`src/rtl/mux_nto1_stream.sv`:
```
// Registered N-to-1 stream multiplexer with fixed-select or round-robin arbitration.
// Optional accepted-output counter (xfer_cnt_o) is built when MUX_STATS_EN is defined.
module mux_nto1_stream #(
  parameter int N = 2,
  parameter int WIDTH = 4,
  localparam int SELW = (N > 1) ? $clog2(N) : 1
) (
  input  logic               clk,
  input  logic               rst_n,
  input  logic [N*WIDTH-1:0] d_i,
  input  logic [N-1:0]       valid_i,
  output logic [N-1:0]       ready_o,
  input  logic [SELW-1:0]    sel_i,
  input  logic               rr_mode_i,
  output logic [WIDTH-1:0]   y_o,
  output logic               y_valid_o,
  input  logic               y_ready_i,
  output logic [SELW-1:0]    y_src_o
`ifdef MUX_STATS_EN
  ,
  output logic [15:0]        xfer_cnt_o
`endif
);

  logic [SELW-1:0]  ptr;
  logic [SELW-1:0]  cand;
  logic [SELW-1:0]  grant_idx;
  logic             grant;
  logic             ld;
  logic [WIDTH-1:0] grant_data;

  assign ld = !y_valid_o || y_ready_i;

  // Round-robin searches ptr+1, ptr+2, ... so the last winner gets lowest priority.
  always_comb begin
    grant     = 1'b0;
    grant_idx = '0;
    cand      = '0;
    if (N == 1) begin
      grant = valid_i[0];
    end else if (rr_mode_i) begin
      for (int i = 1; i <= N; i++) begin
        cand = SELW'((int'(ptr) + i) % N);
        if (!grant && valid_i[cand]) begin
          grant     = 1'b1;
          grant_idx = cand;
        end
      end
    end else if (int'(sel_i) < N) begin
      grant     = valid_i[sel_i];
      grant_idx = sel_i;
    end
  end

  always_comb begin
    grant_data = d_i[grant_idx*WIDTH +: WIDTH];
    ready_o    = '0;
    if (rst_n && ld && grant) begin
      ready_o[grant_idx] = 1'b1;
    end
  end

  always_ff @(posedge clk or negedge rst_n) begin
    if (!rst_n) begin
      y_o       <= '0;
      y_valid_o <= 1'b0;
      y_src_o   <= '0;
      ptr       <= SELW'(N - 1);
    end else if (ld) begin
      if (grant) begin
        y_o       <= grant_data;
        y_src_o   <= grant_idx;
        y_valid_o <= 1'b1;
        ptr       <= grant_idx;
      end else begin
        y_valid_o <= 1'b0;
      end
    end
  end

`ifdef MUX_STATS_EN
  // Saturating count of outputs the consumer actually accepted.
  always_ff @(posedge clk or negedge rst_n) begin
    if (!rst_n) begin
      xfer_cnt_o <= 16'd0;
    end else if (y_valid_o && y_ready_i && xfer_cnt_o != 16'hFFFF) begin
      xfer_cnt_o <= xfer_cnt_o + 16'd1;
    end
  end
`else
  // No transfer counter in this build.
`endif

endmodule

```
`config.mk`:
```
export PLATFORM = ihp-sg13g2
export DESIGN_NAME = mux_nto1_stream
export DESIGN_NICKNAME = d
export VERILOG_FILES = /design/src/rtl/mux_nto1_stream.sv
export SDC_FILE = /design/constraint.sdc
export NUM_CORES = 1
export LEC_CHECK = 0
export ABC_AREA = 1
export BUFFER_PORTS_ARGS = -buffer_cell sg13g2_buf_4
export CAP_MARGIN = 20
export CORE_AREA = 22 22 85 88
export CTS_CLUSTER_DIAMETER = 60
export DETAILED_ROUTE_END_ITERATION = 16
export DIE_AREA = 0 0 107 110
export PLACE_DENSITY_LB_ADDON = 0.25
export SLEW_MARGIN = 20
export SYNTH_ARGS = -nofsm -noshare
export SYNTH_HDL_FRONTEND = slang
export SYNTH_SLANG_ARGS = --single-unit
```
`constraint.sdc`:
```
create_clock -name clk -period 0.98 [get_ports clk]
set_clock_uncertainty 0.2 [all_clocks]
set_input_delay 0.049 -clock clk [delete_from_list [all_inputs] [get_ports clk]]
set_output_delay 0.049 -clock clk [all_outputs]
set_load 0.005 [all_outputs]
```
`ihp-sg13g2_excerpts/config.mk`:
```
# From ihp-sg13g2/config.mk (excerpt)
# A value set with ?= is a default, which the design's own settings replace.
export DONT_USE_CELLS += \
sg13g2_lgcp_1 \
sg13g2_sighold \
sg13g2_slgcp_1 \
sg13g2_dfrbp_2
export CORE_MARGIN ?= 17.5
export PLACE_DENSITY ?= 0.65
export MIN_ROUTING_LAYER    ?= Metal2
export MAX_ROUTING_LAYER    ?= Metal5
```
`ihp-sg13g2_excerpts/tech.lef`:
```
# From ihp-sg13g2/lef/sg13g2_tech.lef (excerpt)
LAYER Metal1
  TYPE ROUTING ;
  DIRECTION HORIZONTAL ;
  PITCH 0.42 ;
  WIDTH 0.16 ;
END Metal1
LAYER Metal2
  TYPE ROUTING ;
  DIRECTION VERTICAL ;
  PITCH 0.48 ;
  WIDTH 0.20 ;
END Metal2
LAYER Metal3
  TYPE ROUTING ;
  DIRECTION HORIZONTAL ;
  PITCH 0.42 ;
  WIDTH 0.20 ;
END Metal3
LAYER Metal4
  TYPE ROUTING ;
  DIRECTION VERTICAL ;
  PITCH 0.48 ;
  WIDTH 0.20 ;
END Metal4
LAYER Metal5
  TYPE ROUTING ;
  DIRECTION HORIZONTAL ;
  PITCH 0.42 ;
  WIDTH 0.20 ;
END Metal5
# From ihp-sg13g2/lef/sg13g2_stdcell.lef (excerpt)
SITE CoreSite
  CLASS CORE ;
  SIZE 0.48 BY 3.78 ;
END CoreSite
```
`ihp-sg13g2_excerpts/setRC.tcl`:
```
# From ihp-sg13g2/setRC.tcl (excerpt)
# Resistance in kohm and capacitance in pF, per um of wire. Final timing uses extracted values instead.
set_layer_rc -layer Metal2 -resistance 2.53519E-03 -capacitance 1.69121E-04
set_layer_rc -layer Metal3 -resistance 1.54329E-03 -capacitance 1.82832E-04
set_layer_rc -layer Metal4 -resistance 6.31424E-04 -capacitance 1.66454E-04
set_layer_rc -layer Metal5 -resistance 6.84051E-04 -capacitance 8.57431E-05
set_wire_rc -signal -resistance 2.07259E-03 -capacitance 1.73072E-04
set_wire_rc -clock -resistance 2.48603E-03 -capacitance 1.44812E-04
```
`ihp-sg13g2_excerpts/cells.lib`:
```
/* An excerpt, not the whole library; the values are those that the flow read. It holds, for a
   selection of cell families, the type with the most total area after synthesis of the first run.
   Some cells of the worst setup path after layout of the first run are included. Some of that
   path's arcs have their delay table, with only the index points near the path's slews and loads.
   Other cells, attributes and tables are omitted. */
/* ihp-sg13g2/lib/sg13g2_stdcell_typ_1p20V_25C.lib */
library (sg13g2_stdcell_typ_1p20V_25C) {
  delay_model : table_lookup;
  capacitive_load_unit (1,pf);
  leakage_power_unit : "1pW";
  time_unit : "1ns";
  voltage_unit : "1V";
  nom_temperature : 25;
  nom_voltage : 1.2;
  operating_conditions (sg13g2_stdcell_typ_1p20V_25C) {
    process : 1;
    temperature : 25;
    voltage : 1.2;
  }
  lu_table_template (TIMING_DELAY_7x7ds1) {
    variable_1 : input_net_transition;
    variable_2 : total_output_net_capacitance;
  }
  cell (sg13g2_buf_1) {
    area : 7.2576;
    pin (X) {
      direction : "output";
      function : "A";
      timing () {
        related_pin : "A";
        timing_sense : positive_unate;
        timing_type : combinational;
        cell_fall (TIMING_DELAY_7x7ds1) {
          index_1 ("0.0186, 0.0966");
          index_2 ("0.001, 0.0234");
          values ( \
            "0.0526983, 0.107891", \
            "0.0854813, 0.142136" \
          );
        }
      }
    }
    pin (A) {
      direction : "input";
      capacitance : 0.00226339;
      rise_capacitance : 0.00229273;
      fall_capacitance : 0.00223405;
    }
  }
  cell (sg13g2_dfrbpq_1) {
    area : 48.9888;
    cell_leakage_power : 510.516;
    pin (Q) {
      direction : "output";
      function : "IQ";
      timing () {
        related_pin : "CLK";
        timing_sense : non_unate;
        timing_type : rising_edge;
        cell_rise (TIMING_DELAY_7x7ds1) {
          index_1 ("0.0186, 0.0966, 0.174");
          index_2 ("0.001, 0.0234, 0.039");
          values ( \
            "0.156312, 0.221556, 0.264872", \
            "0.193883, 0.259702, 0.303134", \
            "0.219552, 0.28525, 0.328671" \
          );
        }
      }
    }
    pin (CLK) {
      direction : "input";
      capacitance : 0.00276968;
      rise_capacitance : 0.00296935;
      fall_capacitance : 0.00253673;
    }
    pin (D) {
      direction : "input";
      capacitance : 0.00141962;
      rise_capacitance : 0.00140953;
      fall_capacitance : 0.00142972;
    }
    pin (RESET_B) {
      direction : "input";
      capacitance : 0.00508666;
      rise_capacitance : 0.00509659;
      fall_capacitance : 0.00507838;
    }
    ff (IQ,IQN) {
      clear : "RESET_B'";
      clocked_on : "CLK";
      next_state : "D";
    }
  }
  cell (sg13g2_inv_2) {
    area : 7.2576;
    pin (Y) {
      direction : "output";
      function : "!(A)";
      timing () {
        related_pin : "A";
        timing_sense : negative_unate;
        timing_type : combinational;
        cell_fall (TIMING_DELAY_7x7ds1) {
          index_1 ("0.0186, 0.0966");
          index_2 ("0.001, 0.0468");
          values ( \
            "0.0173028, 0.0716669", \
            "0.0342181, 0.117249" \
          );
        }
      }
    }
    pin (A) {
      direction : "input";
      capacitance : 0.00567488;
      rise_capacitance : 0.0057764;
      fall_capacitance : 0.00557335;
    }
  }
  cell (sg13g2_nand2_1) {
    area : 7.2576;
    cell_leakage_power : 81.2456;
    pin (Y) {
      direction : "output";
      function : "!(A*B)";
    }
    pin (A) {
      direction : "input";
      capacitance : 0.00288593;
      rise_capacitance : 0.00292764;
      fall_capacitance : 0.00284422;
    }
    pin (B) {
      direction : "input";
      capacitance : 0.00297812;
      rise_capacitance : 0.00309603;
      fall_capacitance : 0.0028602;
    }
  }
  cell (sg13g2_nor2_2) {
    area : 10.8864;
    cell_leakage_power : 165.861;
    pin (Y) {
      direction : "output";
      function : "!(A+B)";
      timing () {
        related_pin : "B";
        timing_sense : negative_unate;
        timing_type : combinational;
        cell_rise (TIMING_DELAY_7x7ds1) {
          index_1 ("0.0186, 0.0966");
          index_2 ("0.001, 0.0234");
          values ( \
            "0.0310609, 0.0993172", \
            "0.0515849, 0.133242" \
          );
        }
        cell_fall (TIMING_DELAY_7x7ds1) {
          index_1 ("0.0186, 0.0966");
          index_2 ("0.001, 0.0234");
          values ( \
            "0.0197571, 0.0476104", \
            "0.0386333, 0.0870498" \
          );
        }
      }
    }
    pin (A) {
      direction : "input";
      capacitance : 0.00580332;
      rise_capacitance : 0.0057576;
      fall_capacitance : 0.00584904;
    }
    pin (B) {
      direction : "input";
      capacitance : 0.00560432;
      rise_capacitance : 0.00575112;
      fall_capacitance : 0.00545751;
    }
  }
  cell (sg13g2_o21ai_1) {
    area : 9.072;
    pin (Y) {
      direction : "output";
      function : "!((A1+A2)*B1)";
      timing () {
        related_pin : "A2";
        timing_sense : negative_unate;
        timing_type : combinational;
        cell_rise (TIMING_DELAY_7x7ds1) {
          index_1 ("0.0186, 0.0966");
          index_2 ("0.001, 0.0234");
          values ( \
            "0.0584838, 0.216364", \
            "0.0878974, 0.251992" \
          );
        }
      }
    }
    pin (A1) {
      direction : "input";
      capacitance : 0.00337155;
      rise_capacitance : 0.00346418;
      fall_capacitance : 0.00327892;
    }
    pin (A2) {
      direction : "input";
      capacitance : 0.0033406;
      rise_capacitance : 0.00352754;
      fall_capacitance : 0.00315366;
    }
    pin (B1) {
      direction : "input";
      capacitance : 0.00320963;
      rise_capacitance : 0.00329962;
      fall_capacitance : 0.00311964;
    }
  }
}
```
---- Word level (Yosys, flattened, before mapping) ----
Index checks and enable logic that the tools add are counted.
W data, S select, Z words.
storage, ports and cells
  bits of input ports ..................... 15
  output and inout port bits .............. 8
  logic and storage cells ................. 37
  register bits ........................... 7
operators by class
  shift-type cells ........................ 1
  reduce and logical (&&, ||, !) cells .... 8
  mux-type cells .......................... 17
  $lt $le $gt $ge ......................... 5
  $add $sub $neg .......................... 2
operators by type and width
  cell                   number
  $mux W1                15
  $lt A1 B2 Y1 const B   4
  $shiftx A8 B4 Y4       1
  $logic_and A1 B1 Y1    4
  $add A1 B1 Y1 const B  2
  $logic_not A1 Y1       2
  $mux W2                1
  $reduce_and A2 Y1      1
  $demux W1 S1           1
  $ge A1 B1 Y1 const B   1
  $logic_or A1 B1 Y1     1

---- Longest topological paths before layout ----
Gate-level depths: netlist of the first run.
  depth after elaboration ................. 14
  gate-level depth with buffers ........... 8
  mapped depth without buffers ............ 8

---- Least setup slack after synthesis of the first run ----
OpenSTA, ideal clock, no wires.
  path type ............................... register -> register
  start ................................... register ptr
  end ..................................... register ptr
  period minus slack after synthesis ...... 0.883 ns
  library setup time ...................... 0.129 ns
  arrival time ............................ 0.555 ns
  slack ................................... 0.097 ns
  buffers on the path ..................... 0
  required time ........................... 0.651 ns
  stages on the path, launching flop included .. 8
  cell sequence ........................... dfrbpq_1 inv_1 nand2_1 nand2_2 nand2_2 inv_1 nand2_2 o21ai_1
between the ends
  word-level cells in the longest chain between the ends .. 10
  elaborated cells on any way between the ends .. 16
  classes of those cells .................. add/sub: 2; mux: 11; reduce/logical: 3
RTL lines
  item                                         RTL line  source
  start: declaration                           25        logic [SELW-1:0] ptr;
  start signal: assignment                     68        ptr <= SELW'(N - 1);
  start signal: assignment                     74        ptr <= grant_idx;
  $add A1 B1 Y1                                43        cand = SELW'((int'(ptr) + i) % N);
  $mux W1 (not written as such) (2 in series)  44        if (!grant && valid_i[cand]) begin
  $mux W1                                      44
  $mux W1                                      41        end else if (rr_mode_i) begin
  $logic_not A1 Y1                             44
  $logic_and A1 B1 Y1                          44
  $mux W1                                      44
  $mux W1                                      41
  $reduce_and A2 Y1 (no source line)           n/a
Several ways; a longest one is shown, not always the timed one. The select of a mux whose other input is x is not followed.
A chain may end at the register's enable or synchronous reset.

---- Final worst setup path of the first run ----
  start ................................... register y_valid_o
  end ..................................... register ptr
between the ends
  word-level cells in the longest chain between the ends .. 3
RTL lines
  item                                RTL line  source
  start: declaration                  16        output logic y_valid_o,
  start signal: assignment            66        y_valid_o <= 1'b0;
  start signal: assignment            73        y_valid_o <= 1'b1;
  start signal: assignment            76        y_valid_o <= 1'b0;
  $logic_not A1 Y1                    32        assign ld = !y_valid_o || y_ready_i;
  $logic_or A1 B1 Y1                  32
  $reduce_and A2 Y1 (no source line)  n/a
Every way passes these cells.

---- Use of the excerpt's cells after synthesis of the first run ----
instances and area
  library cell     number  area of all instances (um2)
  dfrbpq_1         7       342.9
  nand2_1          22      159.7
  nor2_2           4       43.5
  o21ai_1          1       9.1
  other types (9)  23      205.0
  total            57      760.2

---- Cell delays on the worst setup path of the routed design of the first run ----
With extracted wires. A load is pins plus wire; the timer also models wire resistance, so a delay can differ from the table's value at that load.
launch
  path type ............................... register -> register
  launch clock arrival .................... 0.1504 ns
arc by arc
  library cell  arc       edges         input wire delay (ns)  input slew (ns)  load (pF)  cell delay (ns)
  dfrbpq_1      CLK -> Q  rise -> rise  0.0000                 0.0476           0.0089     0.1934
  inv_2         A -> Y    rise -> fall  0.0000                 0.0460           0.0067     0.0312
  nor2_2        B -> Y    fall -> rise  0.0001                 0.0205           0.0097     0.0581
  nor2_2        B -> Y    rise -> fall  0.0001                 0.0557           0.0124     0.0478
  buf_1         A -> X    fall -> fall  0.0001                 0.0372           0.0047     0.0698
  buf_1         A -> X    fall -> fall  0.0000                 0.0249           0.0045     0.0640
  buf_1         A -> X    fall -> fall  0.0000                 0.0240           0.0040     0.0624
  buf_1         A -> X    fall -> fall  0.0000                 0.0226           0.0040     0.0617
  buf_1         A -> X    fall -> fall  0.0000                 0.0225           0.0045     0.0630
  o21ai_1       A2 -> Y   fall -> rise  0.0000                 0.0239           0.0027     0.0726
end of the path
  arrival time ............................ 0.8749 ns
  required time ........................... 0.8076 ns
  slack ................................... -0.0673 ns

==> results of run 1 <==
-- worst min-delay path, stage by stage --
cell      delay (ns)
buf_4           0.07
nor2_2          0.04
nand2b_1        0.07
-- layout make-up --
type | count | area [um2] | share of cell area, %
Timing Repair Buffer | 46 | 628 | 42.2
Multi-Input combinational cell | 42 | 414 | 27.8
Sequential cell | 7 | 343 | 23.0
Inverter | 8 | 70.8 | 4.76
Clock buffer | 3 | 27.2 | 1.83
Clock inverter | 1 | 5.44 | 0.366
-- sequential cells by signal, summed over array words and instances (netlist names) --
register	count
y_o	4
y_src_o	1
ptr	1
y_valid_o	1
-- report_power, final --
part | internal, mW | switching (mW) | total [mW]
clock network | 0.0636 | 0.0699 | 0.134
registers | 0.442 | 0.0161 | 0.458
logic | 0.162 | 0.101 | 0.263
-- synthesized netlist by cell type --
cell type,number,area [um2]
nand2_1,22,160
dfrbpq_1,7,343
inv_1,6,32.7
nand3_1,4,36.3
nor2_2,4,43.5
nand2_2,3,32.7
nor2_1,3,21.8
inv_4,2,21.8
nor2b_2,2,25.4
a21oi_1,1,9.07
nand2b_1,1,9.07
nor3_2,1,16.3
o21ai_1,1,9.07
-- timing repair --
action	4_1_cts	5_1_grt
pin swaps	2	3
endpoints found under the hold margin	12	1
setup endpoints to repair	2	7
resized for setup	8	17
setup buffers	9	2
-- layer usage --
metal,GRT usage (%),routed length (um)
Metal5,0,0
Metal4,0,12
Metal3,4.30,922
Metal2,6.45,1170
-- cells by family (layout without fill, tap and decap cells) --
| kind of cell | Yosys count | in the layout | synth area share (%) |
|---|---|---|---|
| AO/OA/AOI/OAI | 2 | 2 | 2.39 |
| buffers and inverters | 8 | 58 | 7.16 |
| flip-flops | 7 | 7 | 45.1 |
| AND/OR/NAND/NOR | 40 | 40 | 45.3 |
-- metrics by stage --
step                instances  setup TNS, ns  cell area [um2]
CTS                       105         -0.150             1390
global placement           83              0             1120
global route              107         -0.489             1490
floorplan                  57              0              760
finish                    107         -0.186             1490
detailed placement         83              0             1120
-- worst min path at each step --
| stage | from | cells after the start | end |
|---|---|---|---|
| 2_1_floorplan | rst_n | 0 | ptr$_DFFE_PN1P_ |
| 4_1_cts | y_ready_i | 3 | y_valid_o$_DFFE_PN0P_ |
| 3_3_place_gp | rst_n | 1 | y_src_o$_DFFE_PN0P_ |
| 5_1_grt | y_ready_i | 3 | y_valid_o$_DFFE_PN0P_ |
| 6_report | y_ready_i | 3 | y_valid_o$_DFFE_PN0P_ |
| 3_5_place_dp | rst_n | 1 | y_valid_o$_DFFE_PN0P_ |
==> results.cfg, run 1 <==
[critical_path]
slowest_delay_ns = 0.19
crit_path_end_kind = flip-flop
path_class = reg -> reg
rr_worst_depth = 9
worstPathRequired_ns = 0.81
r2r_start = y_valid_o$_DFFE_PN0P_
endpoint = ptr$_DFFE_PN1P_
r2r_slack_ns = -0.07
crit_top_cell = buf_1
cp.buffers_inverters = 6
cp_slowest_cell = dfrbpq_1
path_cells = inv_2 > nor2_2 > nor2_2 > buf_1 > buf_1 > buf_1 > buf_1 > buf_1 > o21ai_1
path_depth = 9
critPathTopFamily = buffers and inverters
cp-start-kind = flip-flop
path_max_fanout = 2
cp_data_arrival_time_ns = 0.87
startpoint = y_valid_o$_DFFE_PN0P_
r2r-end = ptr$_DFFE_PN1P_

[finish]
syn2layout_area_growth_pct = 95.7
final_nets = 123
num_antenna_cells = 0
fin_util_pct = 36.8
drive_above_1_share_pct = 55.1
fill_cells = 279
final_common_cell = buf_4
layout_common_cells = buf_4, nand2_2, buf_1

[min_path]
hold_class = in -> reg

[sta]
finalCriticalPeriod_ns = 1.05
hold_viol_final = 1
worst_slack_ns = -0.0673
finalMaxSlewViolations = 0
rsz0062_at_grt = yes
drv_fanout = 0
maxSlewHeadroom_pct = 91.5
worstMarginPinSlew_ns = 0.212
fmax_mhz = 955
setup_viol = 5
period_share_pct = 107
timing.hold.ws_ns = -0.0960

[placement]
port_buffers = 22
gp_congestion = 0.486
place_ws_ns = 0.0435
hpwl_um = 1580

[floorplanning]
dieArea_um2 = 11800
core_area_um2 = 4040
num_rows = 17
die_y_um = 110
die_w_um = 107
taps = 0
io_pins = 23
initial_core_util_pct = 18.8

[logic_synthesis]
seq_area_frac_synth_pct = 45.1
ys_ff_latch = 7
yosys.cell_types.count = 13
synth_nets = 72
syn_inst = 57
synth.avg_cell_area_um2 = 13.3
synth_area_um2 = 760
ys_warn_count = 1

[clocking]
cts_hold_buf = 9
clk_path_buf_depth = 2
clock_sinks = 7
clock_latency_ns = 0.15
cts_max_level = 1
cts_root_buf = buf_2
numCtsBuffers = 3
cts_tree = built
clk_pin_slew_ns = 0.05

[detailed_routing]
via_per_inst = 4.45
drt_wl_total_um = 2110
ant_nets = 0
first_pass_iters = 2
routedWlPerCell_um = 19.7
via_count = 476
drc = 0
first_iter_violations = 19

[run_status]
status = complete, but fails checks
violations = negative hold slack, negative setup slack

[global_routing]
grt_use_total_pct = 2.63
grt_pass1_vias = 550
overflow = 0
grt_antenna_before_repair = 0
grt_max_degree = 8
grt_pass1_wl_um = 3210

[run]
drv_cap = 0

[power_and_ir_drop]
finalPower_mw = 0.854
p_per_area_nw_per_um2 = 574
p_leak_nw = 169
vdd_drop_max_mv = 3.26
Note: power is estimated with default switching activity, not from simulation.
==> run 2: changes to the inputs <==
ABC_AREA = not set   (was 1)
SLEW_MARGIN = 30   (was 20)
==> run 2 against run 1 <==
The run ends with negative setup slack unresolved; setup slack lost 0.023 ns; global-route usage shrank 0.43 points; critical path type is now reg -> out; largest power group unchanged; maximum frequency shrank 2.2%; count of clock-buffer cells in the layout is the same.
==> results.cfg, run 2 <==
[run_status]
status = complete, but fails checks
violations = negative setup slack

[finish]
regArea_um2 = 345
layout_common_cells = buf_4, mux2_1, dlygate4sd3_1
syn2layout_area_growth_pct = 89.0
finalNonFillerCells = 74
num_antenna_cells = 0
fill_cells = 273
multi_input_area_um2 = 305
largest_register_ffs = 4
final_common_cell = buf_4
design_area_um2 = 1280
top_register = y_o
final_nets = 90
drive_above_1_share_pct = 41.9

[sta]
fmax_mhz = 934
worst_slack_ns = -0.0907
finalMaxSlewViolations = 0
setup_viol = 6
worstMarginPinSlew_ns = 0.147
hold_viol_final = 0
rsz0062_at_grt = yes
maxSlewHeadroom_pct = 94.1
period_share_pct = 109
drv_fanout = 0
fin_tns_setup_ns = -0.411
finalCriticalPeriod_ns = 1.07

[logic_synthesis]
ys.flop_type = dfrbpq_1
synth_nets = 47
seq_area_frac_synth_pct = 50.8
synth_area_um2 = 675
synth.avg_cell_area_um2 = 21.1
yosys-top-cells-area = dfrbpq_1, mux2_1, o21ai_1
synth.most_common_cell = mux2_1
yosys.cell_types.count = 11
ys_warn_count = 1
ys_ff_latch = 7
synth_top_area_share_pct = 50.8
ys_top_cells_by_count = mux2_1, dfrbpq_1, inv_1, o21ai_1, and3_1
yosysTopAreaCell = dfrbpq_1
syn_inst = 32

[critical_path]
r2r_start = ptr$_DFFE_PN1P_
crit_path_end_kind = primary output
r2r_slack_ns = -0.08
startpoint = ptr$_DFFE_PN1P_
path_max_fanout = 7
path_cells = nor2b_2 > o21ai_1 > buf_4 > and3_1 > buf_8
worstPathRequired_ns = 0.73
path_class = reg -> out
cp-start-kind = flip-flop
cp.buffers_inverters = 2
cp_data_arrival_time_ns = 0.82
cp_slowest_cell = dfrbpq_2
slowest_delay_ns = 0.20
critPathTopFamily = buffers and inverters

[clocking]
cts_root_buf = buf_2
clk_pin_slew_ns = 0.05
clock_sinks = 7
clock_latency_ns = 0.15
cts_max_level = 1
cts_tree = built
clk_path_buf_depth = 2
numCtsBuffers = 3

[global_routing]
grt_use_total_pct = 2.20
grt_pass1_vias = 403
grt_antenna_before_repair = 0
overflow = 0
grt_max_degree = 9
grt_pass1_wl_um = 2640

[placement]
hpwl_um = 1400
postPlaceCellArea_um2 = 1040
place_ws_ns = -0.0603
gp_congestion = 0.496
port_buffers = 22
dp_cells = 58

[detailed_routing]
via_count = 356
metal2Wirelength_um = 825
wl_metal3_um = 1000
wl_metal4_um = 0
drc = 0
drt_wl_total_um = 1830
routedWlPerCell_um = 24.7
first_iter_violations = 7
via_per_inst = 4.81
first_pass_iters = 2
ant_nets = 0

[floorplanning]
die_w_um = 107
initial_core_util_pct = 16.7
num_rows = 17
dieArea_um2 = 11800
io_pins = 23
core_area_um2 = 4040
taps = 0
die_y_um = 110

[power_and_ir_drop]
finalPower_mw = 0.841
vdd_drop_max_mv = 4.09
p_leak_nw = 183
p_per_area_nw_per_um2 = 660

[min_path]
hold_class = in -> reg
hold_start = valid_i[0]

[run]
drv_cap = 0
## run 2: changes by cell type in the layout (fill, tap and decap cells not counted), sizes merged, moves of 4 or more
cell	change
buf	-9
mux2	+11
inv	-5
nand3	-4
nor2	-7
nand2	-24
## run 2: what timing repair did
action,CTS,global route
gates resized for setup,0,4
endpoints found under the setup margin,6,8
setup buffers,1,0
endpoints found under the hold margin,9,0
cloned,0,0
hold buffers,11,0
pin swaps,1,1
## run 2: area by class of cell
class	instances	area share [%]
inverter	3	1.42
clock inverter	1	0.427
sequential	7	27.0
clock buffer	3	2.13
multi-input combinational	21	23.9
timing repair buffer	39	45.1
## run 2: final timing paths
check                                         to  depth (start not counted)
hold / removal             y_valid_o$_DFFE_PN0P_                          5
min in group asynchronous        ptr$_DFFE_PN1P_                          2
max in group asynchronous     y_o[1]$_DFFE_PN0P_                          3
setup reg to reg              y_o[0]$_DFFE_PN0P_                          5
hold reg to reg            y_valid_o$_DFFE_PN0P_                          2
setup / recovery                      ready_o[1]                          5
## run 2: routing by layer
layer	share of wire (%)	vias to the layer above	track usage, %
Metal5	0	-	0
Metal4	0	0	0
Metal3	55	0	4.14
Metal2	45	156	4.70
Metal1	-	200	-
## run 2: logic make-up (layout without fill, tap and decap cells)
kind of cell / count (synthesis) / in the layout / synth area share (%)
buffers and inverters: 4 / 46 / 4.57
and+or+nand+nor: 6 / 6 / 8.87
muxes: 11 / 11 / 29.6
DFF: 7 / 7 / 50.8
AOI/OAI and AO/OA: 4 / 4 / 6.18
## run 2: stage by stage
stage,hold WS (ns),util [%]
CTS,0.0628,31.2
global placement,0.0102,25.7
detailed placement,0.00989,25.7
global route,0.0814,31.6
floorplan,-0.0700,-
finish,0.0699,31.6
## run 2: worst reg2reg max path: cells and delay by family (launching register included)
| kind | cells | stage delay [ns] |
|---|---|---|
| simple gates | 1 | 0.03 |
| buf+inv | 1 | 0.14 |
| flops | 1 | 0.20 |
| compound gates | 1 | 0.09 |
| mux | 2 | 0.29 |
## run 2: power by group
group	internal, mW	total, mW	switching (mW)
Sequential	0.456	0.480	0.0241
Clock	0.0634	0.130	0.0662
Combinational	0.168	0.232	0.0634
